`src/rtl/spi_arbiter.sv`:
```
// Round-robin arbiter sharing one spi_master among NREQ requesters.
// Optional WAIT watchdog is enabled by defining SPI_ARB_TIMEOUT_EN.
module spi_arbiter #(
  parameter int unsigned NREQ        = 4,
  parameter int unsigned TIMEOUT_CYC = 4096
) (
  input  logic              clk,
  input  logic              rst_n,
  input  logic [NREQ-1:0]   req,
  input  logic [8*NREQ-1:0] req_data,
  output logic [NREQ-1:0]   grant,
  output logic [NREQ-1:0]   req_done,
  output logic              spi_start,
  output logic [7:0]        spi_data,
  input  logic              spi_done,
  output logic              busy,
  output logic              timeout_err
);

  localparam int unsigned IdxW = $clog2(NREQ);

  typedef enum logic [1:0] {StIdle, StGrant, StWait, StRelease} state_e;

  state_e            state_q, state_d;
  logic [NREQ-1:0]   grant_q, grant_d;
  logic [7:0]        spi_data_q, spi_data_d;
  logic [IdxW-1:0]   last_q, last_d;
  logic [IdxW-1:0]   win_idx;
  logic              timeout;
  int unsigned       cand;

  // Scan downward so the last hit is the first set bit above last_q (mod NREQ).
  always_comb begin
    win_idx = last_q;
    cand    = 0;
    for (int unsigned i = NREQ; i >= 1; i--) begin
      cand = (32'(last_q) + i) % NREQ;
      if (req[cand[IdxW-1:0]]) win_idx = cand[IdxW-1:0];
    end
  end

`ifdef SPI_ARB_TIMEOUT_EN
  localparam int unsigned CntW = $clog2(TIMEOUT_CYC + 1);

  logic [CntW-1:0] cnt_q, cnt_d;

  always_comb begin
    cnt_d = cnt_q;
    if (state_q == StGrant) begin
      cnt_d = '0;
    end else if (state_q == StWait) begin
      cnt_d = cnt_q + 1'b1;
    end
  end

  always_ff @(posedge clk or negedge rst_n) begin
    if (!rst_n) begin
      cnt_q <= '0;
    end else begin
      cnt_q <= cnt_d;
    end
  end

  assign timeout     = (state_q == StWait) && (cnt_q == CntW'(TIMEOUT_CYC));
  // A done arriving together with the timeout completes normally.
  assign timeout_err = timeout && !spi_done;
`else
  assign timeout     = 1'b0;
  assign timeout_err = 1'b0;
`endif

  always_comb begin
    state_d    = state_q;
    grant_d    = grant_q;
    spi_data_d = spi_data_q;
    last_d     = last_q;
    unique case (state_q)
      StIdle: begin
        if (|req) begin
          state_d          = StGrant;
          grant_d          = '0;
          grant_d[win_idx] = 1'b1;
          spi_data_d       = req_data[{win_idx, 3'b000} +: 8];
          last_d           = win_idx;
        end
      end
      StGrant: state_d = StWait;
      StWait: begin
        if (spi_done || timeout) state_d = StRelease;
      end
      StRelease: begin
        state_d = StIdle;
        grant_d = '0;
      end
      default: state_d = StIdle;
    endcase
  end

  always_ff @(posedge clk or negedge rst_n) begin
    if (!rst_n) begin
      state_q    <= StIdle;
      grant_q    <= '0;
      spi_data_q <= 8'h00;
      last_q     <= IdxW'(NREQ - 1);
    end else begin
      state_q    <= state_d;
      grant_q    <= grant_d;
      spi_data_q <= spi_data_d;
      last_q     <= last_d;
    end
  end

  assign grant     = grant_q;
  assign spi_data  = spi_data_q;
  assign spi_start = (state_q == StGrant);
  assign req_done  = (state_q == StRelease) ? grant_q : '0;
  assign busy      = (state_q != StIdle);

endmodule
```
`config.mk`:
```
export PLATFORM = asap7
export DESIGN_NAME = spi_arbiter
export DESIGN_NICKNAME = d
export VERILOG_FILES = /design/src/rtl/spi_arbiter.sv
export SDC_FILE = /design/constraint.sdc
export NUM_CORES = 1
export LEC_CHECK = 0
export BUFFER_PORTS_ARGS = -buffer_cell BUFx4_ASAP7_75t_R
export CORE_AREA = 1 1 8.1 8.3
export CORNER = TC
export DETAILED_ROUTE_END_ITERATION = 8
export DIE_AREA = 0 0 9.1 9.3
export HOLD_SLACK_MARGIN = 10.0
export PLACE_DENSITY = 0.65
export SETUP_SLACK_MARGIN = 2.0
export SLEW_MARGIN = 20
export SYNTH_ARGS = -nofsm -noshare
export SYNTH_HDL_FRONTEND = slang
export SYNTH_SLANG_ARGS = --single-unit
```
`constraint.sdc`:
```
# times in ps, capacitances in fF
create_clock -name clk -period 321 [get_ports clk]
set_input_delay 64.2 -clock clk [delete_from_list [all_inputs] [get_ports clk]]
set_output_delay 64.2 -clock clk [all_outputs]
set_load 5 [all_outputs]
```
`asap7_excerpts/config.mk`:
```
# From asap7/config.mk (excerpt)
# The design's config.mk overrides what is set with ?=.
export DONT_USE_CELLS          = *x1p*_ASAP7* *xp*_ASAP7*
export DONT_USE_CELLS          += SDF* ICG*
export IO_PLACER_H             ?= M4
export IO_PLACER_V             ?= M5
export MIN_ROUTING_LAYER       ?= M2
export MIN_CLK_ROUTING_LAYER   ?= M4
export MAX_ROUTING_LAYER       ?= M7
```
`asap7_excerpts/tech.lef`:
```
# From asap7/lef/asap7_tech_1x_201209.lef (excerpt)
LAYER M1
  TYPE ROUTING ;
  DIRECTION VERTICAL ;
  PITCH 0.036 ;
  WIDTH 0.018 ;
END M1
LAYER M2
  TYPE ROUTING ;
  DIRECTION HORIZONTAL ;
  WIDTH 0.018 ;
  PITCH 0.045 0.036 ;
END M2
LAYER M3
  TYPE ROUTING ;
  DIRECTION VERTICAL ;
  PITCH 0.036 ;
  WIDTH 0.018 ;
END M3
LAYER M4
  TYPE ROUTING ;
  DIRECTION HORIZONTAL ;
  PITCH 0.048 ;
  WIDTH 0.024 ;
END M4
LAYER M5
  TYPE ROUTING ;
  DIRECTION VERTICAL ;
  PITCH 0.048 ;
  WIDTH 0.024 ;
END M5
LAYER M6
  TYPE ROUTING ;
  DIRECTION HORIZONTAL ;
  PITCH 0.064 ;
  WIDTH 0.032 ;
END M6
LAYER M7
  TYPE ROUTING ;
  DIRECTION VERTICAL ;
  PITCH 0.064 ;
  WIDTH 0.032 ;
  TYPE ROUTING ;
  DIRECTION VERTICAL ;
END M7
# From asap7/lef/asap7sc7p5t_28_R_1x_220121a.lef (excerpt)
SITE asap7sc7p5t
  CLASS CORE ;
  SIZE 0.054 BY 0.270 ;
END asap7sc7p5t
```
`asap7_excerpts/setRC.tcl`:
```
# From asap7/setRC.tcl (excerpt)
# Resistance in kohm and capacitance in fF, per um of wire. Final timing uses extracted values instead.
set_layer_rc -layer M2 -resistance 4.62311E-02 -capacitance 1.84542E-01
set_layer_rc -layer M3 -resistance 3.63251E-02 -capacitance 1.53955E-01
set_layer_rc -layer M4 -resistance 2.03083E-02 -capacitance 1.89434E-01
set_layer_rc -layer M5 -resistance 1.93005E-02 -capacitance 1.71593E-01
set_layer_rc -layer M6 -resistance 1.18619E-02 -capacitance 1.76146E-01
set_layer_rc -layer M7 -resistance 1.25311E-02 -capacitance 1.47030E-01
set_wire_rc -signal -resistance 3.23151E-02 -capacitance 1.73323E-01
set_wire_rc -clock -resistance 5.13971E-02 -capacitance 1.44549E-01
```
`asap7_excerpts/cells.lib`:
```
/* Parts of the Liberty data used for synthesis and timing (excerpt, values as in the source). It
   holds, for a selection of cell families, the type with the most total area after synthesis of the
   first run. It also covers part of the worst setup path after layout of the first run. Delay
   tables are given for some arcs of that path, cut to the rows and columns near its slews and
   loads. All files have the units and conditions of the first. Other cells, attributes and tables
   are omitted. */
/* asap7/lib/NLDM/asap7sc7p5t_INVBUF_RVT_TT_nldm_220122.lib.gz */
library (asap7sc7p5t_INVBUF_RVT_TT_nldm_211120) {
  delay_model : table_lookup;
  capacitive_load_unit (1,ff);
  leakage_power_unit : "1pW";
  time_unit : "1ps";
  voltage_unit : "1V";
  input_threshold_pct_fall : 50;
  input_threshold_pct_rise : 50;
  nom_temperature : 25;
  nom_voltage : 0.7;
  output_threshold_pct_fall : 50;
  output_threshold_pct_rise : 50;
  slew_lower_threshold_pct_fall : 10;
  slew_lower_threshold_pct_rise : 10;
  slew_upper_threshold_pct_fall : 90;
  slew_upper_threshold_pct_rise : 90;
  operating_conditions (PVT_0P7V_25C) {
    process : 1;
    temperature : 25;
    voltage : 0.7;
  }
  lu_table_template (delay_template_7x7_x1) {
    variable_1 : input_net_transition;
    variable_2 : total_output_net_capacitance;
  }
  cell (BUFx4_ASAP7_75t_R) {
    area : 0.10206;
    pin (Y) {
      direction : output;
      function : "A";
      timing () {
        related_pin : "A";
        timing_sense : positive_unate;
        timing_type : combinational;
        cell_rise (delay_template_7x7_x1) {
          index_1 ("10, 20");
          index_2 ("2.88, 5.76, 11.52");
          values ( \
            "25.4088, 29.4016, 35.8348", \
            "28.9771, 32.7854, 39.2986" \
          );
        }
      }
    }
    pin (A) {
      direction : input;
      capacitance : 0.538751;
    }
  }
}
/* asap7/lib/NLDM/asap7sc7p5t_OA_RVT_TT_nldm_211120.lib.gz */
library (asap7sc7p5t_OA_RVT_TT_nldm_211120) {
  cell (OA21x2_ASAP7_75t_R) {
    area : 0.10206;
    leakage_power () {
      value : 177.822;
    }
    pin (Y) {
      direction : output;
      function : "(A1 * B) + (A2 * B)";
    }
    pin (A1) {
      direction : input;
      capacitance : 0.554684;
    }
    pin (A2) {
      direction : input;
      capacitance : 0.584891;
    }
    pin (B) {
      direction : input;
      capacitance : 0.572654;
    }
  }
}
/* asap7/lib/NLDM/asap7sc7p5t_SEQ_RVT_TT_nldm_220123.lib */
library (asap7sc7p5t_SEQ_RVT_TT_nldm_220123) {
  lu_table_template (delay_template_7x7) {
    variable_1 : input_net_transition;
    variable_2 : total_output_net_capacitance;
  }
  cell (DFFASRHQNx1_ASAP7_75t_R) {
    area : 0.37908;
    leakage_power () {
      value : 288.555;
    }
    pin (QN) {
      direction : output;
      function : "IQN";
      timing () {
        related_pin : "CLK";
        timing_sense : non_unate;
        timing_type : rising_edge;
        cell_fall (delay_template_7x7) {
          index_1 ("10, 20, 40");
          index_2 ("5.76, 11.52");
          values ( \
            "82.3745, 103.994", \
            "85.7377, 107.359", \
            "91.4094, 113.046" \
          );
        }
      }
    }
    pin (CLK) {
      direction : input;
      capacitance : 0.462899;
    }
    pin (D) {
      direction : input;
      capacitance : 0.561679;
    }
    pin (RESETN) {
      direction : input;
      capacitance : 0.73979;
    }
    pin (SETN) {
      direction : input;
      capacitance : 1.07945;
    }
    ff (IQN,IQNN) {
      clear : "!SETN";
      clocked_on : "CLK";
      next_state : "!D";
      preset : "!RESETN";
    }
  }
}
/* asap7/lib/NLDM/asap7sc7p5t_SIMPLE_RVT_TT_nldm_211120.lib.gz */
library (asap7sc7p5t_SIMPLE_RVT_TT_nldm_211120) {
  lu_table_template (delay_template_7x7_x1) {
    variable_1 : input_net_transition;
    variable_2 : total_output_net_capacitance;
  }
  cell (AND3x1_ASAP7_75t_R) {
    area : 0.08748;
    leakage_power () {
      value : 100.76;
    }
    pin (Y) {
      direction : output;
      function : "(A * B * C)";
    }
    pin (A) {
      direction : input;
      capacitance : 0.589755;
    }
    pin (B) {
      direction : input;
      capacitance : 0.553015;
    }
    pin (C) {
      direction : input;
      capacitance : 0.55229;
    }
  }
  cell (NOR2x1_ASAP7_75t_R) {
    area : 0.08748;
    pin (Y) {
      direction : output;
      function : "(!A * !B)";
      timing () {
        related_pin : "B";
        timing_sense : negative_unate;
        timing_type : combinational;
        cell_rise (delay_template_7x7_x1) {
          index_1 ("20, 40");
          index_2 ("0.72, 1.44");
          values ( \
            "12.2779, 15.8252", \
            "15.6756, 20.4139" \
          );
        }
      }
    }
    pin (A) {
      direction : input;
      capacitance : 1.00136;
    }
    pin (B) {
      direction : input;
      capacitance : 1.01718;
    }
  }
  cell (OR2x2_ASAP7_75t_R) {
    area : 0.08748;
    pin (Y) {
      direction : output;
      function : "(A) + (B)";
      timing () {
        related_pin : "B";
        timing_sense : positive_unate;
        timing_type : combinational;
        cell_fall (delay_template_7x7_x1) {
          index_1 ("40, 80, 160");
          index_2 ("2.88, 5.76, 11.52");
          values ( \
            "36.7419, 42.4701, 52.54", \
            "45.286, 51.1951, 61.4608", \
            "57.0376, 63.2255, 73.6393" \
          );
        }
      }
    }
    pin (A) {
      direction : input;
      capacitance : 0.506717;
    }
    pin (B) {
      direction : input;
      capacitance : 0.520764;
    }
  }
}
```
Yosys cells after proc, flatten, opt, wreduce, memory -nomap -nowiden
Cells that the tools add are included.
{"block": "totals", "reg_bits": 16, "inputBits": 39, "word_cells": 48}
{"block": "op_classes", "n_addsub": 4, "n_lt_le_gt_ge": 6, "n_eq_ne": 5, "n_shift": 1, "n_mux": 20, "reduce_logical": 8}
{"operator": "32-bit by 6-bit variable part select with 8-bit output", "n": 1}
{"operator": "2-bit by 3-bit less-than comparator with 1-bit output, second input constant", "n": 5}
{"operator": "2-bit two-way mux", "n": 6}
{"operator": "1-bit binary-select mux with 2-bit select", "n": 4}
{"operator": "4-bit two-way mux", "n": 2}
{"operator": "2-bit case mux with 4 select lines", "n": 1}
{"operator": "4-bit case mux with 2 select lines", "n": 1}
{"operator": "2-bit AND reduction", "n": 3}
{"operator": "1-bit two-way mux", "n": 5}
{"operator": "2-bit by 1-bit adder with 2-bit output, second input constant", "n": 2}
{"operator": "2-bit adder, second input constant", "n": 2}
{"operator": "2-bit == test, second input constant", "n": 2}
{"operator": "2-bit inequality test, second input constant", "n": 2}
{"operator": "2-bit nonzero test", "n": 2}
{"operator": "4-bit OR reduction", "n": 1}
{"operator": "1-bit demux with 2-bit select", "n": 1}
{"operator": "2-bit by 1-bit == test with 1-bit output, second input constant", "n": 1}
{"operator": "2-bit by 1-bit >= comparator with 1-bit output, second input constant", "n": 1}
{"operator": "2-bit zero test", "n": 1}
{"operator": "1-bit logical AND", "n": 1}

Longest topological paths before layout
Gate-level depths: netlist of the first run.
{"block": "depth", "ltp_word": 13, "mapped_depth": 7, "mapped_depth_nobuf": 5}

Least setup slack after synthesis of the first run
OpenSTA, ideal clock, no wires.
{"block": "synth_timing", "kind": "reg2reg", "startpoint": "register last_q[0]", "endpoint": "register grant_q[2], in the netlist grant[2]", "setup_time_ps": 20.9, "t_arrival_ps": 240.9, "t_required_ps": 300.1, "path_slack_ps": 59.2, "stages_incl_launch_ff": 7, "n_path_buf": 2, "synth_period_minus_slack_ps": 261.8, "path_cell_list": "DFFASRHQNx1 > NAND2x1 > AO21x1 > BUFx6f > BUFx6f > AND5x1 > AO32x2"}
{"block": "synth_between", "elab_chain_cells": 13, "elab_cells_between_ends": 23, "classes_between": "add/sub (4); order compare (2); mux (16); reduce/logical (1)"}
{"item": "start, declared", "line_no": "27", "rtl": "logic [IdxW-1:0] last_q, last_d;"}
{"item": "start signal, assigned", "line_no": "104", "rtl": "last_q <= IdxW'(NREQ - 1);"}
{"item": "start signal, assigned", "line_no": "109", "rtl": "last_q <= last_d;"}
{"item": "2-bit by 1-bit adder with 2-bit output", "line_no": "37", "rtl": "cand = (32'(last_q) + i) % NREQ;"}
{"item": "1-bit binary-select mux with 2-bit select", "line_no": "38", "rtl": "if (req[cand[IdxW-1:0]]) win_idx = cand[IdxW-1:0];"}
{"item": "1-bit two-way mux (not written as such)", "line_no": "38"}
{"item": "2-bit two-way mux (3 in a row)", "line_no": "38"}
{"item": "2-bit two-way mux (*)", "line_no": "38"}
{"item": "2-bit by 3-bit less-than comparator with 1-bit output (not written as such) or 2-bit by 1-bit >= comparator with 1-bit output (tied branches)", "line_no": "82", "rtl": "grant_d[win_idx] = 1'b1;"}
{"item": "1-bit logical AND (not written as such)", "line_no": "82"}
{"item": "1-bit two-way mux (not written as such)", "line_no": "82"}
{"item": "1-bit demux with 2-bit select (*)", "line_no": "82"}
{"item": "4-bit two-way mux (*)", "line_no": "79", "rtl": "if (|req) begin"}
{"item": "4-bit case mux with 2 select lines (*)", "line_no": "77", "rtl": "unique case (state_q)"}
{"item": "end signal, assigned", "line_no": "107", "rtl": "grant_q <= grant_d;"}
{"item": "end, declared", "line_no": "25", "rtl": "logic [NREQ-1:0] grant_q, grant_d;"}
Every way passes the cells marked *; elsewhere a longest branch is shown, timed or not. The select of a mux whose other input is x is not followed.
A chain may end at the register's enable or synchronous reset.

Final worst setup path of the first run
{"block": "layout_timing", "startpoint": "register state_q[0]", "endpoint": "output port req_done[2]"}
{"block": "layout_between", "elab_chain_cells": 2}
{"item": "start, declared", "line_no": "24", "rtl": "state_e state_q, state_d;"}
{"item": "start signal, assigned", "line_no": "101", "rtl": "state_q <= StIdle;"}
{"item": "start signal, assigned", "line_no": "106", "rtl": "state_q <= state_d;"}
{"item": "2-bit == test", "line_no": "116", "rtl": "assign req_done = (state_q == StRelease) ? grant_q : '0;"}
{"item": "4-bit two-way mux", "line_no": "116"}
{"item": "end, declared", "line_no": "12", "rtl": "output logic [NREQ-1:0] req_done,"}
No other way between the ends.

Use of the excerpt's cells after synthesis of the first run
{"lib_cell": "DFFASRHQNx1", "n": 16, "area_um2": 6.065}
{"lib_cell": "OA21x2", "n": 34, "area_um2": 3.470}
{"lib_cell": "AND3x1", "n": 16, "area_um2": 1.400}
{"lib_cell": "NOR2x1", "n": 4, "area_um2": 0.350}
{"lib_cell": "OR2x2", "n": 2, "area_um2": 0.175}
{"lib_cell": "other types (24)", "n": 73, "area_um2": 7.946}
{"lib_cell": "all cells", "n": 145, "area_um2": 19.406}

Cell delays on the worst setup path of the routed design of the first run
Extracted parasitics: loads include the wires, and delays are computed at the effective capacitance, not at the whole load.
{"block": "layout_path_start", "kind": "reg2out", "launch_clk_at_ps": 43.6}
{"lib_cell": "DFFASRHQNx1", "pins": "CLK->QN", "edges": "rise->fall", "input_wire_delay_ps": 0.0, "in_slew_ps": 28.6, "output_load_fF": 7.87, "cell_delay_ps": 95.6}
{"lib_cell": "OR2x2", "pins": "B->Y", "edges": "fall->fall", "input_wire_delay_ps": 0.9, "in_slew_ps": 73.2, "output_load_fF": 6.64, "cell_delay_ps": 51.0}
{"lib_cell": "NOR2x1", "pins": "B->Y", "edges": "fall->rise", "input_wire_delay_ps": 0.6, "in_slew_ps": 30.9, "output_load_fF": 0.67, "cell_delay_ps": 13.8}
{"lib_cell": "BUFx4", "pins": "A->Y", "edges": "rise->rise", "input_wire_delay_ps": 0.1, "in_slew_ps": 16.1, "output_load_fF": 5.13, "cell_delay_ps": 30.4}
{"block": "layout_path_end", "t_arrival_ps": 236.4, "t_required_ps": 256.8, "path_slack_ps": 20.4}

==> out/summary.txt, run 1 <==
Die Ht: 9.30 um
Rel. slew slack: 60.7%
Number of setup violations in the final report: 0
CP max stage cell: DFFASRHQNx1
CP Buf/Inv Count: 1
DRC Markers: 0
Core Area: 49.7 sq um
CTS Root Cell: BUFx2
Max-slew violations: 0
Crit-path cells: OR2x2 -> NOR2x1 -> BUFx4
Area of the die: 84.6 sq um
Area delta synth->final: 36.4%
Ys flop type: DFFASRHQNx1
Fin. Hold Viols: 0
Drt wl/cell: 1.56 um
Post-CTS Hold Fix Bufs: 0
Ys async rst share: 100%
Post-Route WL: 410 um
DP HPWL: 341 um
Fillers: 269
Final Power: 0.000537 W
Boundary Pins: 58
Leak: 20.3 nW
Commonest non-fill, non-tap cell in the layout: BUFx4
Clk pin slew, worst setup/hold paths: 29 ps
RSZ-0062 raised after global routing: false
XOR/XNOR Fraction of Synth Area: 0.826%
DRT Pass-1 Iters: 2
Clock tree buffer depth: 2
CP required: 257 ps
Worst path top cell family by delay: flip-flops
Gpl congestion: 0.491
Main combinational cell family by area after synthesis: compound AO/OA/AOI/OAI gates
RR Endpoint: spi_data[2]
ANT nets after route: 0
Share of layout cells above drive strength 1: 54.8%
Crit path kind: flop to output port
Worst min-delay path class: primary input to async pin
Measured slew at the worst slew-check pin: 126 ps
Clk_skew: 3.24 ps
Worst EP arrival: 236 ps
Max frequency: 3.33 GHz
Simple-gate share of the synthesized area: 18.9%
Total setup buffers inserted after CTS: 0
GRT Util Overall: 6.31%
Die X: 9.10 um
CTS resizes: 0
Rows: 26
Vias in the first global route: 1556
Tcrit/Tclk final: 93.6%
DR iter-0 viols: 40
Most frequent cells in the layout: BUFx4 (56), OA21x2 (34), INVx1 (17)
Max stage delay on crit path: 96 ps
Max-cap violations: 0
Clock sink count: 16
Overflow after GRT: 0
Total vias in the final route: 1541
Crit end category: output port
Worst VDD drop: 3640 uV
Yosys reg bits: 16
Seq/Total Area, Yosys: 31.3%
Antenna Cells: 0
Startpoint types: flop
YS warnings: 1
Vias per cell: 5.88
Global-route wire length before repair: 675 um
Distinct cells, synth: 29
Register Area: 6.07 sq um
CP max FO: 8
Status: finished clean
Adder-Cell Fraction of Synth Area: 0%
Synth Area per Inst: 0.134 sq um
Complex-gate fraction of the synthesized area: 36.4%
H-tree levels: 1
Skew-Pair Late Insertion Delay: 44 ps
CTS tree: built
Multi-input gate area: 10.9 sq um
Count of input and output buffers: 56
Tmin final: 301 ps
Synthesized area: 19.4 sq um
Hold_ws: 19.7 ps
TritonCTS Buffers: 3
Reg2reg path depth: 5
R2R setup slack: 31 ps
Post-Synthesis Cells: 145
Largest net degree at the start of global routing: 19
Critical path depth in cells: 3
Starting Density: 39.1%
Total Neg Setup Slack: 0 ps
Final net count: 250
Power Density: 20300 mW/mm^2
Reg-to-Reg Start: last_q[1]
[synth_stat cells, types with 2 or more instances]
master | instances | area (sq um)
AO32x1 | 2 | 0.233
NAND2x1 | 12 | 1.05
AOI21x1 | 3 | 0.350
INVx1 | 17 | 0.744
OA21x2 | 34 | 3.47
OA31x2 | 8 | 1.75
AO32x2 | 2 | 0.262
AOI221x1 | 2 | 0.408
OAI21x1 | 2 | 0.233
BUFx6f | 5 | 0.729
DFFASRHQNx1 | 16 | 6.07
OR2x2 | 2 | 0.175
NOR2x1 | 4 | 0.350
AND3x1 | 16 | 1.40
BUFx2 | 6 | 0.437
[area by class of cell]
type / instances / share of cell area, %
clock buffers: 4 / 1.49
inverters: 17 / 2.81
multi-input cells: 96 / 41.1
flip-flops and latches: 16 / 22.9
well taps: 52 / 5.73
tie cells: 17 / 2.81
repair buffers: 60 / 23.1
[worst reg2reg max path: cells and delay by family, from the launching register on]
family | cells | stage delay, ps
flip-flops | 1 | 86
AO/OA/AOI/OAI | 3 | 117
buffers and inverters | 1 | 27
AND/OR/NAND/NOR | 1 | 44
[routing by layer]
metal / part of all wire, % / GRT usage (%) / wire, um
M7: 0 / 0 / 0
M6: 0 / 0 / 0
M5: 7.3 / 3.60 / 30
M4: 8.8 / 2.06 / 36
M3: 50 / 12.5 / 203
M2: 34 / 12.6 / 140
[how the worst max path moves through the flow]
stage / start / to
2_1_floorplan: last_q[0] / grant[2]
4_1_cts: state_q[1] / req_done[3]
5_1_grt: state_q[1] / req_done[3]
3_5_place_dp: req[0] / spi_data[2]
3_3_place_gp: req[0] / grant[2]
6_report: state_q[0] / req_done[2]
[power breakdown]
| group | leakage [nW] | internal [W] | switching (W) |
|---|---|---|---|
| Clock | 0.443 | 0.0000200 | 0.0000186 |
| Combinational | 17.0 | 0.000185 | 0.000181 |
| Sequential | 2.83 | 0.000101 | 0.0000320 |
[sequential cells by signal (all words and copies together), names as in the netlist]
register	count
grant	4
spi_data	8
state_q	2
last_q	2
[stage by stage]
step | cells | setup slack [ps] | cell area [sq um] | util, %
3_3_place_gp | 258 | 33.1 | 26.1 | 52.5
4_1_cts | 262 | 20.2 | 26.5 | 53.3
3_5_place_dp | 258 | 29.1 | 26.1 | 52.5
5_1_grt | 262 | 13.9 | 26.5 | 53.3
6_report | 262 | 20.4 | 26.5 | 53.3
2_1_floorplan | 160 | 59.2 | 20.1 | -
[logic make-up (layout without fill, tap and decap cells)]
| logic type | after synthesis | after routing |
|---|---|---|
| compound gates | 56 | 56 |
| xor+xnor | 1 | 1 |
| buf+inv | 31 | 81 |
| flops | 16 | 16 |
| other cells | 2 | 17 |
| simple gates | 39 | 39 |
No activity file was read; power rests on OpenSTA's default activity.
==> run 2: changes to the inputs <==
- CTS_BUF_LIST: unset -> BUFx4_ASAP7_75t_R BUFx8_ASAP7_75t_R BUFx16f_ASAP7_75t_R
==> out/summary.txt, run 2 (same netlist as run 1, synthesis figures left out) <==
Status: finished clean
CP max FO: 8 (unchanged)
Fillers: 270 (+0.37%)
Die X: 9.10 um (unchanged)
Gpl congestion: 0.491 (unchanged)
Most frequent cells in the layout: BUFx4 (59), OA21x2 (34), INVx1 (17)
H-tree levels: 1 (unchanged)
Clk pin slew, worst setup/hold paths: 19 ps (-10 ps)
Hold_ws: 15.3 ps (-4.34 ps)
Die Ht: 9.30 um (unchanged)
Post-Route WL: 408 um (-0.49%)
CP required: 257 ps (about the same)
Skew-Pair Late Insertion Delay: 50 ps (+6 ps)
Total setup buffers inserted after CTS: 0 (unchanged)
Largest net degree at the start of global routing: 19 (unchanged)
DRT Pass-1 Iters: 2 (unchanged)
Total vias in the final route: 1535 (-0.39%)
Clock sink count: 16 (unchanged)
RR Endpoint: spi_data[2]
Vias in the first global route: 1554 (-0.13%)
Max FFs per register: 8 (unchanged)
Rows: 26 (unchanged)
Clock tree buffer depth: 2 (unchanged)
Share of layout cells above drive strength 1: 54.8% (unchanged)
GRT Util Overall: 6.33% (+0.026 points)
Leak: 20.5 nW (+0.76%)
Multi-input gate area: 10.9 sq um (unchanged)
DRC Markers: 0 (unchanged)
Startpoint types: flop
Fin. Hold Viols: 0 (unchanged)
Count of input and output buffers: 56 (unchanged)
DR iter-0 viols: 42 (+5.0%)
Max-slew violations: 0 (unchanged)
Antenna Cells: 0 (unchanged)
TritonCTS Buffers: 3 (unchanged)
Reg-to-Reg Start: last_q[1]
Worst EP arrival: 240 ps (+4 ps)
CTS tree: built
Worst setup startpoint: state_q[0]
Register Area: 6.07 sq um (unchanged)
Rel. slew slack: 61.0% (+0.31 points)
Clk_skew: 1.99 ps (-1.25 ps)
Area delta synth->final: 36.8%
Final net count: 250 (unchanged)
Tmin final: 304 ps (+3.72 ps)
Worst VDD drop: 3780 uV (+4.0%)
End of the critical path: req_done[2]
Total Neg Setup Slack: 0 ps (unchanged)
Overflow after GRT: 0 (unchanged)
Max frequency: 3.29 GHz (-1.2%)
Starting Density: 39.1% (unchanged)
Boundary Pins: 58 (unchanged)
Worst min-delay path class: primary input to async pin
DP HPWL: 341 um (unchanged)
Core Area: 49.7 sq um (unchanged)
Tcrit/Tclk final: 94.8% (+1.2 points)
Number of setup violations in the final report: 0 (unchanged)
Power Density: 20500 mW/mm^2 (+1.1%)
Final Power: 0.000545 W (+1.4%)
Commonest non-fill, non-tap cell in the layout: BUFx4
Measured slew at the worst slew-check pin: 125 ps (-0.996 ps)
Max-cap violations: 0 (unchanged)
CTS resizes: 0 (unchanged)
Global-route wire length before repair: 676 um (+0.15%)
Crit path kind: flop to output port
Crit end category: output port
CTS Root Cell: BUFx4
ANT nets after route: 0 (unchanged)
Post-CTS Hold Fix Bufs: 0 (unchanged)
R2R setup slack: 32 ps (about the same)
Vias per cell: 5.86 (-0.39%)
Reg2reg path depth: 5 (unchanged)
RSZ-0062 raised after global routing: false
Area of the die: 84.6 sq um (unchanged)
Drt wl/cell: 1.56 um (-0.49%)
-- run 2: changes by cell type in the layout (fill, tap and decap cells not counted) --
cell,before,now
BUFx4,56,59
BUFx2,3,0
-- run 2: worst min path at each step --
| stage | cells after the start | endpoint | startpoint | slack [ps] |
|---|---|---|---|---|
| 6_report | 1 | spi_data[7] | rst_n | 15 |
| 5_1_grt | 1 | spi_data[7] | rst_n | 15 |
| 4_1_cts | 1 | spi_data[6] | rst_n | 15 |
| 3_5_place_dp | 1 | spi_data[6] | rst_n | 73 |
| 3_3_place_gp | 1 | spi_data[3] | rst_n | 72 |
| 2_1_floorplan | 0 | last_q[0] | rst_n | 38 |
-- run 2: per-stage QoR --
step | area (sq um) | util, % | setup WS [ps] | instances
after global placement | 26.1 | 52.5 | 33.1 | 258
after CTS | 26.6 | 53.5 | 16.9 | 262
after global routing | 26.6 | 53.5 | 11.0 | 262
after floorplan | 20.1 | - | 59.2 | 160
final | 26.6 | 53.5 | 16.7 | 262
after detailed placement | 26.1 | 52.5 | 29.1 | 258
-- run 2: critical path, cell delays in order (launching register included) --
cell and delay (ps):
DFFASRHQNx1 93, OR2x2 51, NOR2x1 14, BUFx4 30
-- run 2: routing by layer --
metal  wire, um  up-vias  global-route usage [%]
M1            -      614                       -
M2          141      797                    12.5
M3          202       88                    12.7
M4           34       36                    2.06
M5           31        0                    3.75
M6            0        0                       0
M7            0        -                       0
-- run 2: layout make-up --
cell class,count,share of cell area (%)
Multi-Input combinational cell,96,41.0
Timing Repair Buffer,60,23.1
Sequential cell,16,22.8
Tap cell,52,5.71
Inverter,17,2.80
Tie cell,17,2.80
Clock buffer,4,1.81
-- run 2: power by group --
part	internal (W)	total (W)	switching, W
Combinational	0.000185	0.000366	0.000181
Sequential	0.000101	0.000133	0.0000319
Clock	0.0000272	0.0000455	0.0000183
Total	0.000314	0.000545	0.000231
